`config.mk`:
```
export PLATFORM = asap7
export DESIGN_NAME = sprite_line_fetcher_flat
export DESIGN_NICKNAME = d
export VERILOG_FILES = /design/src/rtl/sprite_line_fetcher_pkg.sv /design/src/rtl/sprite_line_fetcher_if.sv /design/src/rtl/sprite_planar_to_packed.sv /design/src/rtl/sprite_line_fetcher.sv /design/src/flat_wrapper.sv
export SDC_FILE = /design/constraint.sdc
export NUM_CORES = 1
export LEC_CHECK = 0
export BUFFER_PORTS_ARGS = -buffer_cell BUFx2_ASAP7_75t_R
export CORE_ASPECT_RATIO = 0.7
export CORE_MARGIN = 1.2
export CORE_UTILIZATION = 60
export CORNER = BC
export CTS_CLUSTER_SIZE = 10
export DETAILED_ROUTE_END_ITERATION = 6
export MAX_ROUTING_LAYER = M5
export PLACE_DENSITY = 0.89
export SLEW_MARGIN = 10
export SYNTH_ARGS = -nofsm -noshare
export SYNTH_HDL_FRONTEND = slang
export SYNTH_SLANG_ARGS = --single-unit
```
`constraint.sdc`:
```
# times in ps, capacitances in fF
create_clock -name clk -period 727 [get_ports clk]
set_clock_uncertainty 20 [all_clocks]
set_input_delay 145.4 -clock clk [delete_from_list [all_inputs] [get_ports clk]]
set_output_delay 145.4 -clock clk [all_outputs]
set_load 2 [all_outputs]
```
`src/rtl/sprite_line_fetcher_pkg.sv`:
```
// Shared video definitions for the sprite line fetcher: sprite attributes,
// FSM encoding, list entry layout and pattern address field positions.
package sprite_line_fetcher_pkg;

  localparam int unsigned PAT_ADDR_W     = 14;
  localparam int unsigned ADDR_BASE_BIT  = 13;
  localparam int unsigned ADDR_PAT_LSB   = 5;
  localparam int unsigned ADDR_ROW_LSB   = 2;
  localparam int unsigned ADDR_PLANE_LSB = 0;

  localparam logic SPR_ATTR_IS_SPRITE = 1'b1;
  localparam logic SPR_ATTR_HFLIP     = 1'b0;
  localparam logic SPR_ATTR_PALETTE   = 1'b1;
  localparam logic SPR_ATTR_PRIORITY  = 1'b0;

  typedef enum logic [2:0] {
    ST_IDLE,
    ST_FETCH,
    ST_ISSUE,
    ST_DRAIN,
    ST_DONE
  } fetch_state_e;

  typedef struct packed {
    logic [7:0] x;
    logic [7:0] pattern;
    logic [3:0] row;
  } sprite_entry_t;

  // Planar pattern byte address; in 8x16 mode row[3] selects the odd pattern.
  function automatic logic [PAT_ADDR_W-1:0] pattern_addr(
    input logic       base,
    input logic       tall,
    input logic [7:0] pattern,
    input logic [3:0] row,
    input logic [1:0] plane
  );
    logic [7:0]            pat;
    logic [PAT_ADDR_W-1:0] a;
    pat = tall ? {pattern[7:1], row[3]} : pattern;
    a = '0;
    a[ADDR_BASE_BIT]           = base;
    a[ADDR_PAT_LSB +: 8]       = pat;
    a[ADDR_ROW_LSB +: 3]       = row[2:0];
    a[ADDR_PLANE_LSB +: 2]     = plane;
    return a;
  endfunction

endpackage

```
`src/rtl/sprite_line_fetcher_if.sv`:
```
// VRAM read port and renderer job port of the sprite line fetcher.
interface sprite_line_fetcher_if #(
  parameter int unsigned VADDR_W = 14
);
  logic [VADDR_W-1:0] vram_addr;
  logic               vram_req;
  logic               vram_ack;
  logic [7:0]         vram_data;

  logic [7:0]         render_idx;
  logic [31:0]        render_data;
  logic               render_start;
  logic               is_sprite;
  logic               hflip;
  logic               palette;
  logic               render_priority;
  logic               render_busy;
  logic               render_last_pixel;

  modport master (
    output vram_addr, vram_req,
    input  vram_ack, vram_data,
    output render_idx, render_data, render_start,
    output is_sprite, hflip, palette, render_priority,
    input  render_busy, render_last_pixel
  );

  modport slave (
    input  vram_addr, vram_req,
    output vram_ack, vram_data,
    input  render_idx, render_data, render_start,
    input  is_sprite, hflip, palette, render_priority,
    output render_busy, render_last_pixel
  );
endinterface

```
`src/rtl/sprite_planar_to_packed.sv`:
```
// Converts four 8-bit bit-planes into eight 4bpp pixels, leftmost pixel in
// the top nibble and plane 3 as the nibble MSB.
module sprite_planar_to_packed (
  input  logic [3:0][7:0] planes,
  output logic [31:0]     packed_px
);

  always_comb begin
    packed_px = '0;
    for (int i = 0; i < 8; i++) begin
      packed_px[31-4*i -: 4] = {planes[3][7-i], planes[2][7-i],
                                planes[1][7-i], planes[0][7-i]};
    end
  end

endmodule

```
`src/rtl/sprite_line_fetcher.sv`:
```
// Per-line sprite list, planar pattern fetch from VRAM and render job issue;
// the next entry's fetch overlaps the current entry's render.
module sprite_line_fetcher
  import sprite_line_fetcher_pkg::*;
#(
  parameter int unsigned MAX_SPRITES = 8,
  parameter int unsigned VADDR_W     = 14
) (
  input  logic       clk,
  input  logic       reset_n,
  input  logic       list_clear,
  input  logic       list_wr,
  input  logic [7:0] list_x,
  input  logic [7:0] list_pattern,
  input  logic [3:0] list_row,
  input  logic       tall_sprites,
  input  logic       pattern_base,
  input  logic       start,
  output logic       done,
  output logic       busy,
  sprite_line_fetcher_if.master bus
);

  localparam int unsigned IDX_W = (MAX_SPRITES > 1) ? $clog2(MAX_SPRITES) : 1;
  localparam int unsigned CNT_W = $clog2(MAX_SPRITES + 1);

  fetch_state_e        state_q, state_n;
  logic [IDX_W-1:0]    entry_q, entry_n;
  logic [CNT_W-1:0]    count_q;
  sprite_entry_t       list_q [MAX_SPRITES];

  logic [1:0]          plane_q;
  logic [3:0][7:0]     planes_q;
  logic                data_valid_q;
  logic                start_prev_q;
  logic                vram_req_q;
  logic [VADDR_W-1:0]  vram_addr_q;
  logic [7:0]          render_idx_q;
  logic [31:0]         render_data_q;
  logic                done_q;
  logic                busy_q;

  logic                issue_c;
  logic                fetch_go_c;
  logic [1:0]          plane_sel_c;
  logic [VADDR_W-1:0]  next_addr_c;
  logic [31:0]         packed_c;
  sprite_entry_t       addr_entry_c;
  sprite_entry_t       cur_entry_c;

  sprite_planar_to_packed u_p2p (
    .planes   (planes_q),
    .packed_px(packed_c)
  );

  // Next-state and control strobes
  always_comb begin
    state_n    = state_q;
    entry_n    = entry_q;
    issue_c    = 1'b0;
    fetch_go_c = 1'b0;
    case (state_q)
      ST_IDLE: begin
        if (start) begin
          if (count_q == '0) begin
            state_n = ST_DONE;
          end else begin
            state_n    = ST_FETCH;
            entry_n    = '0;
            fetch_go_c = 1'b1;
          end
        end
      end
      ST_FETCH: begin
        if (bus.vram_ack && plane_q == 2'd3) state_n = ST_ISSUE;
      end
      ST_ISSUE: begin
        if (data_valid_q && (!bus.render_busy || bus.render_last_pixel) && !start_prev_q) begin
          issue_c = 1'b1;
          if (CNT_W'(entry_q) + CNT_W'(1) < count_q) begin
            state_n    = ST_FETCH;
            entry_n    = entry_q + IDX_W'(1);
            fetch_go_c = 1'b1;
          end else begin
            state_n = ST_DRAIN;
          end
        end
      end
      ST_DRAIN: begin
        if (!bus.render_busy && !start_prev_q) state_n = ST_DONE;
      end
      ST_DONE: state_n = ST_IDLE;
      default: state_n = ST_IDLE;
    endcase
  end

  // Address of the next read: plane 0 on entering FETCH, else the following plane
  always_comb begin
    addr_entry_c = list_q[entry_n];
    cur_entry_c  = list_q[entry_q];
    plane_sel_c  = fetch_go_c ? 2'd0 : plane_q + 2'd1;
    next_addr_c  = VADDR_W'(pattern_addr(pattern_base, tall_sprites, addr_entry_c.pattern,
                                         addr_entry_c.row, plane_sel_c));
  end

  always_ff @(posedge clk or negedge reset_n) begin
    if (!reset_n) begin
      state_q       <= ST_IDLE;
      entry_q       <= '0;
      count_q       <= '0;
      plane_q       <= '0;
      planes_q      <= '0;
      data_valid_q  <= 1'b0;
      start_prev_q  <= 1'b0;
      vram_req_q    <= 1'b0;
      vram_addr_q   <= '0;
      render_idx_q  <= '0;
      render_data_q <= '0;
      done_q        <= 1'b0;
      busy_q        <= 1'b0;
      for (int i = 0; i < int'(MAX_SPRITES); i++) list_q[i] <= '0;
    end else begin
      state_q      <= state_n;
      entry_q      <= entry_n;
      start_prev_q <= issue_c;
      busy_q       <= (state_n != ST_IDLE);
      done_q       <= (state_q == ST_DONE);

      if (fetch_go_c) begin
        vram_req_q  <= 1'b1;
        vram_addr_q <= next_addr_c;
        plane_q     <= 2'd0;
      end else if (state_q == ST_FETCH && bus.vram_ack) begin
        planes_q[plane_q] <= bus.vram_data;
        if (plane_q == 2'd3) begin
          vram_req_q   <= 1'b0;
          data_valid_q <= 1'b1;
        end else begin
          plane_q     <= plane_q + 2'd1;
          vram_addr_q <= next_addr_c;
        end
      end

      if (issue_c) begin
        data_valid_q  <= 1'b0;
        render_idx_q  <= cur_entry_c.x;
        render_data_q <= packed_c;
      end

      // List is only writable while idle; clear wins over append
      if (state_q == ST_IDLE) begin
        if (list_clear) begin
          count_q <= '0;
        end else if (list_wr && count_q < CNT_W'(MAX_SPRITES)) begin
          list_q[count_q[IDX_W-1:0]] <= '{x: list_x, pattern: list_pattern, row: list_row};
          count_q <= count_q + CNT_W'(1);
        end
      end
    end
  end

  // The job strobe shares its cycle with the renderer's last-pixel strobe, so
  // the new job's data is presented on that cycle and held until the next one.
  assign bus.render_start    = issue_c;
  assign bus.render_idx      = issue_c ? cur_entry_c.x : render_idx_q;
  assign bus.render_data     = issue_c ? packed_c : render_data_q;
  assign bus.vram_req        = vram_req_q;
  assign bus.vram_addr       = vram_addr_q;
  assign bus.is_sprite       = SPR_ATTR_IS_SPRITE;
  assign bus.hflip           = SPR_ATTR_HFLIP;
  assign bus.palette         = SPR_ATTR_PALETTE;
  assign bus.render_priority = SPR_ATTR_PRIORITY;
  assign done                = done_q;
  assign busy                = busy_q;

endmodule

```
`src/flat_wrapper.sv`:
```
// flat-port wrapper written by rule: the top's interface ports become plain ports
module sprite_line_fetcher_flat import sprite_line_fetcher_pkg::*;
#(
  parameter int unsigned MAX_SPRITES = 8,
  parameter int unsigned VADDR_W     = 14
)
  (clk, reset_n, list_clear, list_wr, list_x, list_pattern, list_row, tall_sprites, pattern_base, start, done, busy, bus_vram_addr, bus_vram_req, bus_vram_ack, bus_vram_data, bus_render_idx, bus_render_data, bus_render_start, bus_is_sprite, bus_hflip, bus_palette, bus_render_priority, bus_render_busy, bus_render_last_pixel);
  sprite_line_fetcher_if #(.VADDR_W(VADDR_W)) bus_i ();
  input  logic clk;
  input  logic reset_n;
  input  logic list_clear;
  input  logic list_wr;
  input  logic [7:0] list_x;
  input  logic [7:0] list_pattern;
  input  logic [3:0] list_row;
  input  logic tall_sprites;
  input  logic pattern_base;
  input  logic start;
  output logic done;
  output logic busy;
  output wire logic [$bits(bus_i.vram_addr)-1:0] bus_vram_addr;
  output wire logic [$bits(bus_i.vram_req)-1:0] bus_vram_req;
  input wire logic [$bits(bus_i.vram_ack)-1:0] bus_vram_ack;
  input wire logic [$bits(bus_i.vram_data)-1:0] bus_vram_data;
  output wire logic [$bits(bus_i.render_idx)-1:0] bus_render_idx;
  output wire logic [$bits(bus_i.render_data)-1:0] bus_render_data;
  output wire logic [$bits(bus_i.render_start)-1:0] bus_render_start;
  output wire logic [$bits(bus_i.is_sprite)-1:0] bus_is_sprite;
  output wire logic [$bits(bus_i.hflip)-1:0] bus_hflip;
  output wire logic [$bits(bus_i.palette)-1:0] bus_palette;
  output wire logic [$bits(bus_i.render_priority)-1:0] bus_render_priority;
  input wire logic [$bits(bus_i.render_busy)-1:0] bus_render_busy;
  input wire logic [$bits(bus_i.render_last_pixel)-1:0] bus_render_last_pixel;
  assign bus_vram_addr = bus_i.vram_addr;
  assign bus_vram_req = bus_i.vram_req;
  assign bus_i.vram_ack = bus_vram_ack;
  assign bus_i.vram_data = bus_vram_data;
  assign bus_render_idx = bus_i.render_idx;
  assign bus_render_data = bus_i.render_data;
  assign bus_render_start = bus_i.render_start;
  assign bus_is_sprite = bus_i.is_sprite;
  assign bus_hflip = bus_i.hflip;
  assign bus_palette = bus_i.palette;
  assign bus_render_priority = bus_i.render_priority;
  assign bus_i.render_busy = bus_render_busy;
  assign bus_i.render_last_pixel = bus_render_last_pixel;
  sprite_line_fetcher #(.MAX_SPRITES(MAX_SPRITES), .VADDR_W(VADDR_W)) u_core (.clk(clk), .reset_n(reset_n), .list_clear(list_clear), .list_wr(list_wr), .list_x(list_x), .list_pattern(list_pattern), .list_row(list_row), .tall_sprites(tall_sprites), .pattern_base(pattern_base), .start(start), .done(done), .busy(busy), .bus(bus_i));
endmodule
```
Word-level counts from Yosys, hierarchy flattened --
Index checks and enable logic that the tools add are counted.
Word-level totals: register bits after elaboration 263, input port bits 38, output and inout port bits 62, word-level logic and storage cells 139
Cells by class: $add $sub $neg 4, $lt $le $gt $ge 8, equality and inequality tests 7, mux-type cells 50, bitwise gates (word level) 5, reduce and logical (&&, ||, !) cells 25
Operators by type and width (number):
- $bwmux 160 | 1
- $bmux 20 s3 | 2
- $demux 20 s3 | 1
- $mux 20 | 3
- $mux 14 | 3
- $bwmux 32 | 1
- $mux 32 | 1
- $mux 3 | 9
- $mux 12 | 2
- $demux 8 s2 | 1
- $mux 8 | 2
- $mux 1 | 14
- $ge 4x4->1 const B | 3
- $not 3->4 | 3
- $pmux 3 s4 | 1
- $mux 2 | 5
- $reduce_bool 2->1 | 5
- $logic_and 1x1->1 | 8
- $mux 4 | 2
- $reduce_and 2->1 | 4
- $eq 3x2->1 const B | 2
- $pmux 3 s2 | 1
- $reduce_and 3->1 | 2
- $add 3x1->4 const B | 1
- 19 further kinds | 22

Depth between registers and ports, before layout --
Gate-level depths: netlist of the first run.
depth after elaboration 14, mapped depth 12, depth with buffers taken out 9

Modules after synthesis --
Synthesis of the first run repeated with hierarchy kept, for this count alone.
Second synthesis, totals: cells, all modules 1302, area, all modules 187.805 um2
Modules (own cells, without submodules):
- sprite_line_fetcher | instances 1, cells an instance 1270, area an instance 185.472 um2, sequential area each 98.940 um2
- sprite_planar_to_packed | instances 1, cells an instance 32, area an instance 2.333 um2, sequential area each 0.000 um2

Worst setup path after synthesis of the first run --
No wires, ideal clock.
path type input to output, start point input bus_render_busy, end point output bus_render_idx[0], arrival time 282.1 ps, data required time 561.6 ps, slack 279.5 ps, stages on the path 8, buffers on the path 2, path through INVx1 > OA211x2 > BUFx2 > NAND2x1 > INVx1 > BUFx2 > AND3x1 > AO21x1
Between the ends: cells in the longest elaborated chain, start to end 7
RTL lines:
- start, declared | RTL line flat_wrapper.sv:32 | input wire logic [$bits(bus_i.render_busy)-1:0] bus_render_busy;
- $logic_not 1->1 | RTL line sprite_line_fetcher.sv:78 | if (data_valid_q && (!bus.render_busy || bus.render_last_pixel) && !start_prev_q) begin
- $logic_or 1x1->1 | RTL line sprite_line_fetcher.sv:78
- $logic_and 1x1->1 (2 in series) | RTL line sprite_line_fetcher.sv:78
- $mux 1 | RTL line sprite_line_fetcher.sv:78
- $mux 1 | RTL line sprite_line_fetcher.sv:62 | case (state_q)
- named net bus_render_start | RTL line flat_wrapper.sv:27 | output wire logic [$bits(bus_i.render_start)-1:0] bus_render_start;
- $mux 8 | RTL line sprite_line_fetcher.sv:165 | assign bus.render_idx = issue_c ? cur_entry_c.x : render_idx_q;
- end, declared | RTL line flat_wrapper.sv:25 | output wire logic [$bits(bus_i.render_idx)-1:0] bus_render_idx;
The timed path passes the listed nets, and every way through them passes these cells.

Worst setup path after layout of the first run --
start point register u_core.state_q[0], end point output bus_render_data[0]
Between the ends: cells in the longest elaborated chain, start to end 3
RTL lines:
- start, declared | RTL line sprite_line_fetcher.sv:27 | fetch_state_e state_q, state_n;
- start signal, assigned | RTL line sprite_line_fetcher.sv:123 | state_q <= state_n;
- $eq 3x2->1 | RTL line sprite_line_fetcher.sv:62
- $mux 1 | RTL line sprite_line_fetcher.sv:62
- $mux 32 | RTL line sprite_line_fetcher.sv:166 | assign bus.render_data = issue_c ? packed_c : render_data_q;
- end, declared | RTL line flat_wrapper.sv:26 | output wire logic [$bits(bus_i.render_data)-1:0] bus_render_data;
No other way between the ends.

==> metrics.txt, run 1 <==
DRT antenna net count 0; M4 WL 649 µm; DRT iter0 DRCs 414; die area 415 µm²; status complete, no violations; Worst Hold Class reg2reg; root buffer cell BUFx8; max_cap viols 0; sw frac 0.323; worst r2r src u_core.entry_q[0]$_DFF_PN0_; total power 2330 µW; worst IR drop on VDD 5470 µV; CTS buffer count 30; M3 wire length 1880 µm; Area growth, synth to finish 12.4%; RePlAce Congestion 0.638; critical path's most frequent cell NAND2x1; R2R Setup Slk 168 ps; # IOs 100; CP Launch Type flip-flop; nets 1601; first-pass GRT wire length 6290 µm; Max stage delay on crit path 69 ps; final hold vios 0; Worst Setup Slack, final 163 ps; layout cell share with drive strength beyond 1 0.207; Unique masters post-synth 41; HPWL after detailed placement 2590 µm; post_cts resized 0; post-route setup TNS 0 ps; CTS Hold Bufs 0; endpoints failing setup 0; pre-CTS WS 162 ps; worst path required time 562 ps; Synth Cell Area 193 µm²; unrepaired setup endpoints after global routing no; worst setup path category reg2out; GRT Overall Usage 0.150; Core Footprint 318 µm²; # Post-CTS Setup Buffers 0; worst-skew pair later-pin latency 74 ps; crit path time final 564 ps; H-tree levels 1; measured slew at the worst slew-check pin 226 ps; number of global-route vias before repair 11600; Antenna diodes 0; combinational share of power 0.332; TritonCTS clock tree built; Initial Utilization 0.608; Seq pwr share 0.414; Worst Setup SP u_core.state_q[0]$_DFF_PN0_; CTS max path bufs 3; post-synthesis register bit count 261; arrival time worst endpoint 399 ps; global route overflow 0; Avg Inst Size Synth 0.153 µm²; fmax 1770 MHz; row count 55; WL/cell 2.39 µm; fin crit share 0.776; Yosys warning total 1; Net Sw Power 751 µW; DRC Markers 0; critical path cell sequence NAND2x1 > NOR2x1 > NAND2x1 > BUFx3 > OA21x2 > BUFx2; PortBufs 95; crit-path max FO 41; Worst path slowest cell NOR2x1; largest net degree at the start of global routing 125; Crit. End Element output port; M2 Wirelength 1340 µm; Post-Syn Instances 1260; slew margin rel. 0.293; DRT Wirelength 4000 µm; pwr/cell area 10700 nW/µm²; Die X-Extent 23.8 µm; Clock power frac 0.255; total clock sinks 261; via count 13100; register area share after synthesis 0.512; TritonRoute pass-1 iters 5; Clock transition at path regs 9 ps; Vias/cell 7.81; LEAKAGE 0.111 µW; Worst Min Path Start u_core.render_data_q[22]$_DFF_PN0_; P_int 1570 µW; max-slew violation count 0; overall die height 17.4 µm
power groups by stage:
stage	Combinational [µW]	Clock [µW]	Sequential [µW]
finish	771	592	962
global route	806	614	971
CTS	768	594	960
detailed placement	764	0	967
global placement	751	0	965
floorplan	655	0	933
cells in the final DEF, fill, tap and decap left out, types with 4 or more instances in the layout:
| cell type | count |
|---|---|
| AND2x2 | 18 |
| AND3x1 | 55 |
| AND4x1 | 6 |
| AO211x2 | 5 |
| AO21x1 | 171 |
| AO32x1 | 4 |
| AOI211x1 | 43 |
| AOI21x1 | 34 |
| BUFx16f | 28 |
| BUFx2 | 95 |
| BUFx3 | 10 |
| DFFASRHQNx1 | 261 |
| INVx1 | 88 |
| NAND2x1 | 90 |
| NAND3x1 | 4 |
| NOR2x1 | 145 |
| OA211x2 | 48 |
| OA21x2 | 94 |
| OA31x2 | 6 |
| OR2x2 | 5 |
| OR3x1 | 54 |
| OR4x1 | 5 |
| TIEHIx1 | 263 |
flip-flops by register name (all words and copies together) (netlist names):
| register | cells |
|---|---|
| u_core.bus.vram_addr | 14 |
| u_core.bus.vram_req | 1 |
| u_core.busy | 1 |
| u_core.count_q | 4 |
| u_core.data_valid_q | 1 |
| u_core.done | 1 |
| u_core.entry_q | 3 |
| u_core.list_q | 160 |
| u_core.planes_q | 32 |
| u_core.render_data_q | 32 |
| u_core.render_idx_q | 8 |
| u_core.start_prev_q | 1 |
| u_core.state_q | 3 |
synth_stat cells (all sizes together):
cell | instances | share of area
AND5 | 1 | 0.00060
OR4 | 5 | 0.0026
AND2 | 19 | 0.0089
BUF | 98 | 0.045
NAND2 | 90 | 0.041
TIELO | 1 | 0.00023
AO211 | 5 | 0.0060
AOI22 | 2 | 0.0015
OA21 | 94 | 0.050
NOR2 | 146 | 0.066
AO22 | 2 | 0.0014
AOI21 | 34 | 0.021
OR2 | 5 | 0.0023
AO21 | 171 | 0.077
AOI211 | 43 | 0.039
OA211 | 48 | 0.029
DFFASRHQN | 261 | 0.51
MAJ | 1 | 0.00068
AO33 | 1 | 0.00076
OA31 | 6 | 0.0068
AND3 | 55 | 0.025
INV | 90 | 0.021
AO221 | 2 | 0.0015
NOR3 | 1 | 0.00083
NAND3 | 4 | 0.0033
OR3 | 54 | 0.024
OR5 | 3 | 0.0018
TIEHI | 1 | 0.00023
AO32 | 4 | 0.0024
OAI21 | 3 | 0.0018
XNOR2 | 2 | 0.0018
AND4 | 8 | 0.0044
path summary, 6_finish.rpt:
kind | cells past startpoint | endpoint
max | 6 | bus_render_data[0]
min | 1 | u_core.render_data_q[22]$_DFF_PN0_
max reg2reg | 9 | u_core.bus.vram_addr[10]$_DFFE_PN0P_
min reg2reg | 1 | u_core.render_data_q[22]$_DFF_PN0_
max in group asynchronous | 2 | u_core.list_q[94]$_DFFE_PN0P_
min in group asynchronous | 1 | u_core.list_q[40]$_DFFE_PN0P_
metal layers:
metal,part of all wire,track usage
M6,0,-
M4,0.16,0.0330
M5,0.033,0.0233
M7,0,-
M3,0.47,0.216
M2,0.34,0.298
critical path: cells and delay by family (launching register included):
kind / cells / cell delay, ps
AND/OR/NAND/NOR: 3 / 122
buffers and inverters: 2 / 60
flip-flops: 1 / 65
AO/OA/AOI/OAI: 1 / 33
through the flow:
step | util | std cells | area, µm² | hold WS (ps)
final | 0.683 | 1674 | 217 | 17.4
after global routing | 0.683 | 1674 | 217 | 18.3
after CTS | 0.683 | 1674 | 217 | 17.5
after detailed placement | 0.652 | 1641 | 207 | 17.3
after global placement | 0.652 | 1641 | 207 | 17.0
after floorplan | - | 1523 | 205 | 20.4
cell type report:
type                    instances  area, µm²
fillers                      1403        101
flip-flops and latches        261       98.9
multi-input cells             809       81.4
tie cells                     265       11.6
clock buffers                  32       9.58
repair buffers                106       7.99
inverters                      90       3.98
well taps                     110       3.21
clock inverters                 1      0.321
cells by family after synthesis:
logic type	Yosys count	synth area share
AND/OR/NAND/NOR	391	0.181
AO/OA/AOI/OAI	415	0.238
buffers and inverters	188	0.0653
adder cells (fa/ha/maj)	1	0.000680
other	2	0.000453
XOR/XNOR	2	0.00181
flip-flops	261	0.512
Power figures use the tool's default switching activity.
==> run 2: changes to the inputs <==
Clock period 727 ps to 556 ps, I/O delays scaled along.
==> run 2 against run 1 <==
  * Via count grew 0.79%
  * Combinational power is 31% higher
  * Wire length shrank 0.98%
  * Global-route usage fell by 0.088 points
  * Core utilization grew 0.23 points
  * Critical endpoint is now bus_render_idx[3]
==> metrics.txt, run 2 (synthesized netlist as in run 1, its figures left out) <==
fin crit share 0.902; global route overflow 0 (unchanged); max-slew violation count 0 (unchanged); slew margin rel. 0.302 (+0.00898); endpoints failing setup 0 (unchanged); CP Launch Type flip-flop; worst setup path category reg2out; pwr/cell area 14000 nW/µm² (+31%); TritonCTS clock tree built; status complete, no violations; number of global-route vias before repair 11700 (+0.69%); DRT Wirelength 3960 µm (-0.98%); Worst path slowest cell DFFASRHQNx1; Worst Setup SP u_core.entry_q[1]$_DFF_PN0_; die area 415 µm² (unchanged); critical path cell sequence BUFx3 > OA211x2 > OR3x1 > AND3x1 > AO21x1 > BUFx2; crit-path max FO 64 (+56%); Top reg by flops u_core.list_q; arrival time worst endpoint 370 ps (-28 ps); HPWL after detailed placement 2620 µm (+1.2%); layout cell share with drive strength beyond 1 0.210 (+0.00354); final hold vios 0 (unchanged); # Post-CTS Setup Buffers 0 (unchanged); TritonRoute pass-1 iters 4 (-1); total clock sinks 261 (unchanged); Area growth, synth to finish 12.8%; measured slew at the worst slew-check pin 223 ps (-2.87 ps); WL/cell 2.36 µm (-1.4%); root buffer cell BUFx8; overall die height 17.4 µm (unchanged); # IOs 100 (unchanged); crit path time final 502 ps; cell count of the worst reg-to-reg path 9 (unchanged); CTS buffer count 30 (unchanged); Core Footprint 318 µm² (unchanged); row count 55 (unchanged); DRC Markers 0 (unchanged); pre-CTS WS 131 ps (-31.7 ps); Finished Cell Area 218 µm² (+0.34%); Die X-Extent 23.8 µm (unchanged); worst path required time 425 ps (-137 ps); Max stage delay on crit path 77 ps (+8 ps); post-route setup TNS 0 ps (unchanged); Worst Hold Path Cells 2 (+1); CTS Hold Bufs 0 (unchanged); Initial Utilization 0.608 (unchanged); most common cell after layout, fill and taps aside TIEHIx1; largest registers u_core.list_q (160), u_core.planes_q (32), u_core.render_data_q (32); first-pass GRT wire length 6260 µm (-0.46%); M3 wire length 1860 µm (-1.1%); unrepaired setup endpoints after global routing no; dpl cell area 208 µm² (+0.35%); Antenna diodes 0 (unchanged); nets 1608 (+0.44%); Worst Hold Class reg2reg; LEAKAGE 0.112 µW (+0.82%); worst-skew pair later-pin latency 85 ps (+12 ps); Crit. End Element output port; M4 WL 614 µm (-5.4%); CTS max path bufs 3 (unchanged); Clock transition at path regs 10 ps (about the same); largest net degree at the start of global routing 97 (-22%); fmax 1990 MHz; Worst Min Path Start u_core.planes_q[8]$_DFFE_PN0P_; most frequent cells in the layout TIEHIx1 (263), DFFASRHQNx1 (261), AO21x1 (171); via count 13200 (+0.79%); DRT antenna net count 0 (unchanged); max reg flops 160 (unchanged); Vias/cell 7.84 (+0.37%); GRT Overall Usage 0.149 (-0.000878); worst r2r src u_core.entry_q[2]$_DFF_PN0_; H-tree levels 1 (unchanged); Worst Setup Slack, final 54.4 ps (-109 ps); max_cap viols 0 (unchanged); DRT iter0 DRCs 439 (+6.0%); post_cts resized 0 (unchanged); PortBufs 95 (unchanged); M2 Wirelength 1350 µm (+1.0%); max layer used M5; RePlAce Congestion 0.632 (-0.88%); worst IR drop on VDD 6540 µV (+20%)
==> run 2: cell count changes in the layout (fill, tap and decap cells not counted), sizes merged <==
cell	previous run	this run
BUF	138	145
==> run 2: power by group <==
| group | switching, µW | total [µW] | internal, µW |
|---|---|---|---|
| sequential | 200 | 1260 | 1060 |
| clock | 283 | 778 | 495 |
| combinational | 500 | 1010 | 515 |
==> run 2: cell type report <==
| type | instances | area, µm² |
|---|---|---|
| Clock inverter | 1 | 0.321 |
| Tap cell | 110 | 3.21 |
| Fill cell | 1403 | 99.8 |
| Timing Repair Buffer | 113 | 8.72 |
| Clock buffer | 32 | 9.58 |
| Multi-Input combinational cell | 809 | 81.4 |
| Tie cell | 265 | 11.6 |
| Sequential cell | 261 | 98.9 |
| Inverter | 90 | 3.98 |
==> run 2: per-layer routing <==
metal  up-vias  track usage
M1        4629            -
M2        7223        0.294
M3        1186        0.219
M4         136       0.0287
M5           0       0.0236
M6           0            -
M7           -            -
==> run 2: final timing paths <==
path                                                  endpoint  slack (ps)
min in group asynchronous       u_core.list_q[145]$_DFFE_PN0P_          32
max in group asynchronous       u_core.planes_q[8]$_DFFE_PN0P_         357
max reg2reg                u_core.bus.vram_addr[5]$_DFFE_PN0P_         121
min                          u_core.render_data_q[1]$_DFF_PN0_          17
min reg2reg                  u_core.render_data_q[1]$_DFF_PN0_          17
max                                          bus_render_idx[3]          54
==> run 2: stage by stage <==
stage	power, µW	hold WS, ps	utilization	cells
6_report	3050	16.9	0.686	1681
5_1_grt	3140	16.3	0.686	1681
4_1_cts	3040	17.6	0.686	1681
3_5_place_dp	2270	17.4	0.655	1648
3_3_place_gp	2250	17.0	0.655	1648
2_1_floorplan	2080	20.4	-	1523
==> run 2: critical path, delay by kind of cell, from the launching register on <==
family                 cells  cell delay, ps
buffers and inverters      2              76
AND/OR/NAND/NOR            2              37
flip-flops                 1              77
AO/OA/AOI/OAI              2              73
==> run 3: changes to the inputs <==
Settings changed: SYNTH_HIERARCHICAL set to 1, SYNTH_MINIMUM_KEEP_SIZE set to 0.
Clock period 556 ps to 510 ps, I/O delays scaled along.
==> run 3 against run 2 <==
  * Cell count is 1.4% higher
  * Global-route usage is 0.59 points lower
  * Sequential share of layout area is 2.1 points higher
  * Critical path depth stayed put
  * Count of clock-buffer cells in the layout is 5 higher
  * Cell area is 4.5% lower
  * Combinational power is 31% higher
  * Worst setup slack better by 3.2 ps
  * Highest routed layer unchanged
==> metrics.txt, run 3 <==
CTS Hold Bufs 0 (unchanged); CP endpoint bus_render_idx[4]; Synth Cell Area 188 µm² (-2.7%); Crit. End Element output port; WL/cell 2.20 µm (-6.6%); worst IR drop on VDD 6780 µV (+3.6%); Worst Setup Slack, final 57.6 ps (+3.20 ps); Final Instance Count excl. Fillers 1705 (+1.4%); CTS max path bufs 3 (unchanged); fin crit share 0.887; most common cell after layout, fill and taps aside TIEHIx1; layout cell share with drive strength beyond 1 0.225 (+0.0147); Core Footprint 307 µm² (-3.3%); crit path time final 452 ps; Clock transition at path regs 12 ps (+2 ps); nets 1630 (+1.4%); largest net degree at the start of global routing 109 (+12%); overall die height 17.2 µm (-1.2%); first-pass GRT wire length 5930 µm (-5.3%); DRC Markers 0 (unchanged); Antenna diodes 0 (unchanged); via count 12700 (-3.5%); LEAKAGE 0.105 µW (-5.9%); Top reg by flops u_core/list_q; worst r2r src u_core/count_q[1]$_DFFE_PN0P_; GRT Overall Usage 0.143 (-0.00593); post-synth top area share 0.527 (+0.0143); R2R Setup Slk 76 ps (-45 ps); ys async rst share 1.00 (unchanged); worst path required time 388 ps (-37 ps); TritonCTS clock tree built; pwr/cell area 15900 nW/µm² (+14%); max_cap viols 0 (unchanged); status complete, no violations; unrepaired setup endpoints after global routing no; worst-skew pair later-pin latency 76 ps (-9 ps); slew margin rel. 0.341 (+0.0387); total clock sinks 261 (unchanged); number of global-route vias before repair 11300 (-3.7%); GR Util M4 0.0330 (+0.00431); # IOs 100 (unchanged); Synth area leaders DFFASRHQNx1 (53%), NAND2x1 (8.2%), AO21x1 (7.2%); CP Launch Type flip-flop; arrival time worst endpoint 330 ps (-40 ps); largest registers u_core/list_q (160), u_core/planes_q (32), u_core/render_data_q (32); count leader, synth DFFASRHQNx1; TritonRoute pass-1 iters 4 (unchanged); M3 GRT Util 0.211 (-0.00836); DRT antenna net count 0 (unchanged); final hold vios 0 (unchanged); fillcell total 1417 (+1.0%); Worst Setup SP u_core/entry_q[1]$_DFF_PN0_; Vias/cell 7.46 (-4.9%); Avg Inst Size Synth 0.144 µm² (-5.9%); Primary FF master, synth DFFASRHQNx1; worst setup path category reg2out; Die X-Extent 23.5 µm (-1.2%); post-route setup TNS 0 ps (unchanged); Synth area leader DFFASRHQNx1; worst r2r dst u_core/bus.vram_addr[7]$_DFFE_PN0P_; Initial Utilization 0.612 (+0.00369); PortBufs 95 (unchanged); global route overflow 0 (unchanged); crit-path max FO 66 (+3.1%); die area 405 µm² (-2.4%); dpl cell area 202 µm² (-2.9%); M2 GRT Util 0.280 (-0.0146); Finished Cell Area 208 µm² (-4.5%); Worst Hold Class in2async; Post-synth top cells DFFASRHQNx1 (261), NAND2x1 (175), AO21x1 (154); post-synthesis register bit count 261 (unchanged); register area share after synthesis 0.527 (+0.0143); CTS buffer count 30 (unchanged); DRT iter0 DRCs 449 (+2.3%); DRT Wirelength 3750 µm (-5.2%); root buffer cell BUFx4; Post-Syn Instances 1302 (+3.3%); DP Cell Count 1667 (+1.2%); most frequent cells in the layout TIEHIx1 (263), DFFASRHQNx1 (261), NAND2x1 (174); max reg flops 160 (unchanged); pre-CTS WS 69.2 ps (-61.3 ps); fmax 2210 MHz; Yosys warning total 34 (+33); measured slew at the worst slew-check pin 211 ps (-12.4 ps); max-slew violation count 0 (unchanged); Area growth, synth to finish 10.7%; RePlAce Congestion 0.604 (-4.4%); Unique masters post-synth 33 (-20%); cell count of the worst reg-to-reg path 9 (unchanged); # Post-CTS Setup Buffers 0 (unchanged); GR peak layer M2; row count 54 (-1.8%); post_cts resized 0 (unchanged); endpoints failing setup 0 (unchanged); H-tree levels 1 (unchanged); HPWL after detailed placement 2460 µm (-6.0%); Util after Layout 0.677 (-0.00842)
## run 3: changes by cell type after synthesis, sizes merged, moves of 5 or more
cell / before / now
OR3: 54 / 46
AND3: 55 / 24
OA211: 48 / 87
AO211: 5 / 0
AOI211: 43 / 4
AOI21: 34 / 4
NOR2: 146 / 133
BUF: 98 / 118
AO21: 171 / 154
INV: 90 / 155
NAND2: 90 / 175
## run 3: cell type report
| cell class | instances | area [µm²] | share of cell area |
|---|---|---|---|
| well taps | 108 | 3.15 | 0.0151 |
| flip-flops and latches | 261 | 98.9 | 0.476 |
| multi-input cells | 766 | 72.6 | 0.349 |
| tie cells | 265 | 11.6 | 0.0557 |
| clock buffers | 37 | 5.90 | 0.0284 |
| inverters | 155 | 6.90 | 0.0332 |
| repair buffers | 113 | 8.95 | 0.0430 |
## run 3: critical path: stages (launching register included)
cell and delay [ps]:
DFFASRHQNx1 48, BUFx3 49, OA211x2 51, OR3x1 21, AND3x1 15, AO21x1 18
BUFx2 17
## run 3: worst min path at each step
| stage | to |
|---|---|
| floorplan | u_core/bus.vram_req$_DFFE_PN0P_ |
| global placement | u_core/bus.vram_req$_DFFE_PN0P_ |
| detailed placement | u_core/bus.vram_req$_DFFE_PN0P_ |
| CTS | u_core/bus.vram_addr[13]$_DFFE_PN0P_ |
| global route | u_core/render_idx_q[4]$_DFF_PN0_ |
| finish | u_core/render_idx_q[4]$_DFF_PN0_ |
## run 3: metal layers
metal  up-vias  wire length, µm
M1        4513                -
M2        6915             1300
M3        1170             1760
M4         116              592
M5           0              111
M6           0                0
M7           -                0
## run 3: cell families after synthesis
logic type / after synthesis / synth area share
simple gates: 413 / 0.194
compound gates: 353 / 0.192
other cells: 2 / 0.000466
flops: 261 / 0.527
buf+inv: 273 / 0.0867
## run 3: metrics by stage
stage | power, µW | hold slack, ps
2_1_floorplan | 2600 | 17.2
3_3_place_gp | 2730 | 18.5
3_5_place_dp | 2760 | 19.4
4_1_cts | 3300 | 18.0
5_1_grt | 3410 | 10.2
6_report | 3310 | 12.8
## run 3: power by group
group / leakage (µW) / switching [µW] / internal [µW]
logic: 0.0679 / 628 / 689
registers: 0.0320 / 229 / 1210
clock network: 0.00504 / 256 / 295
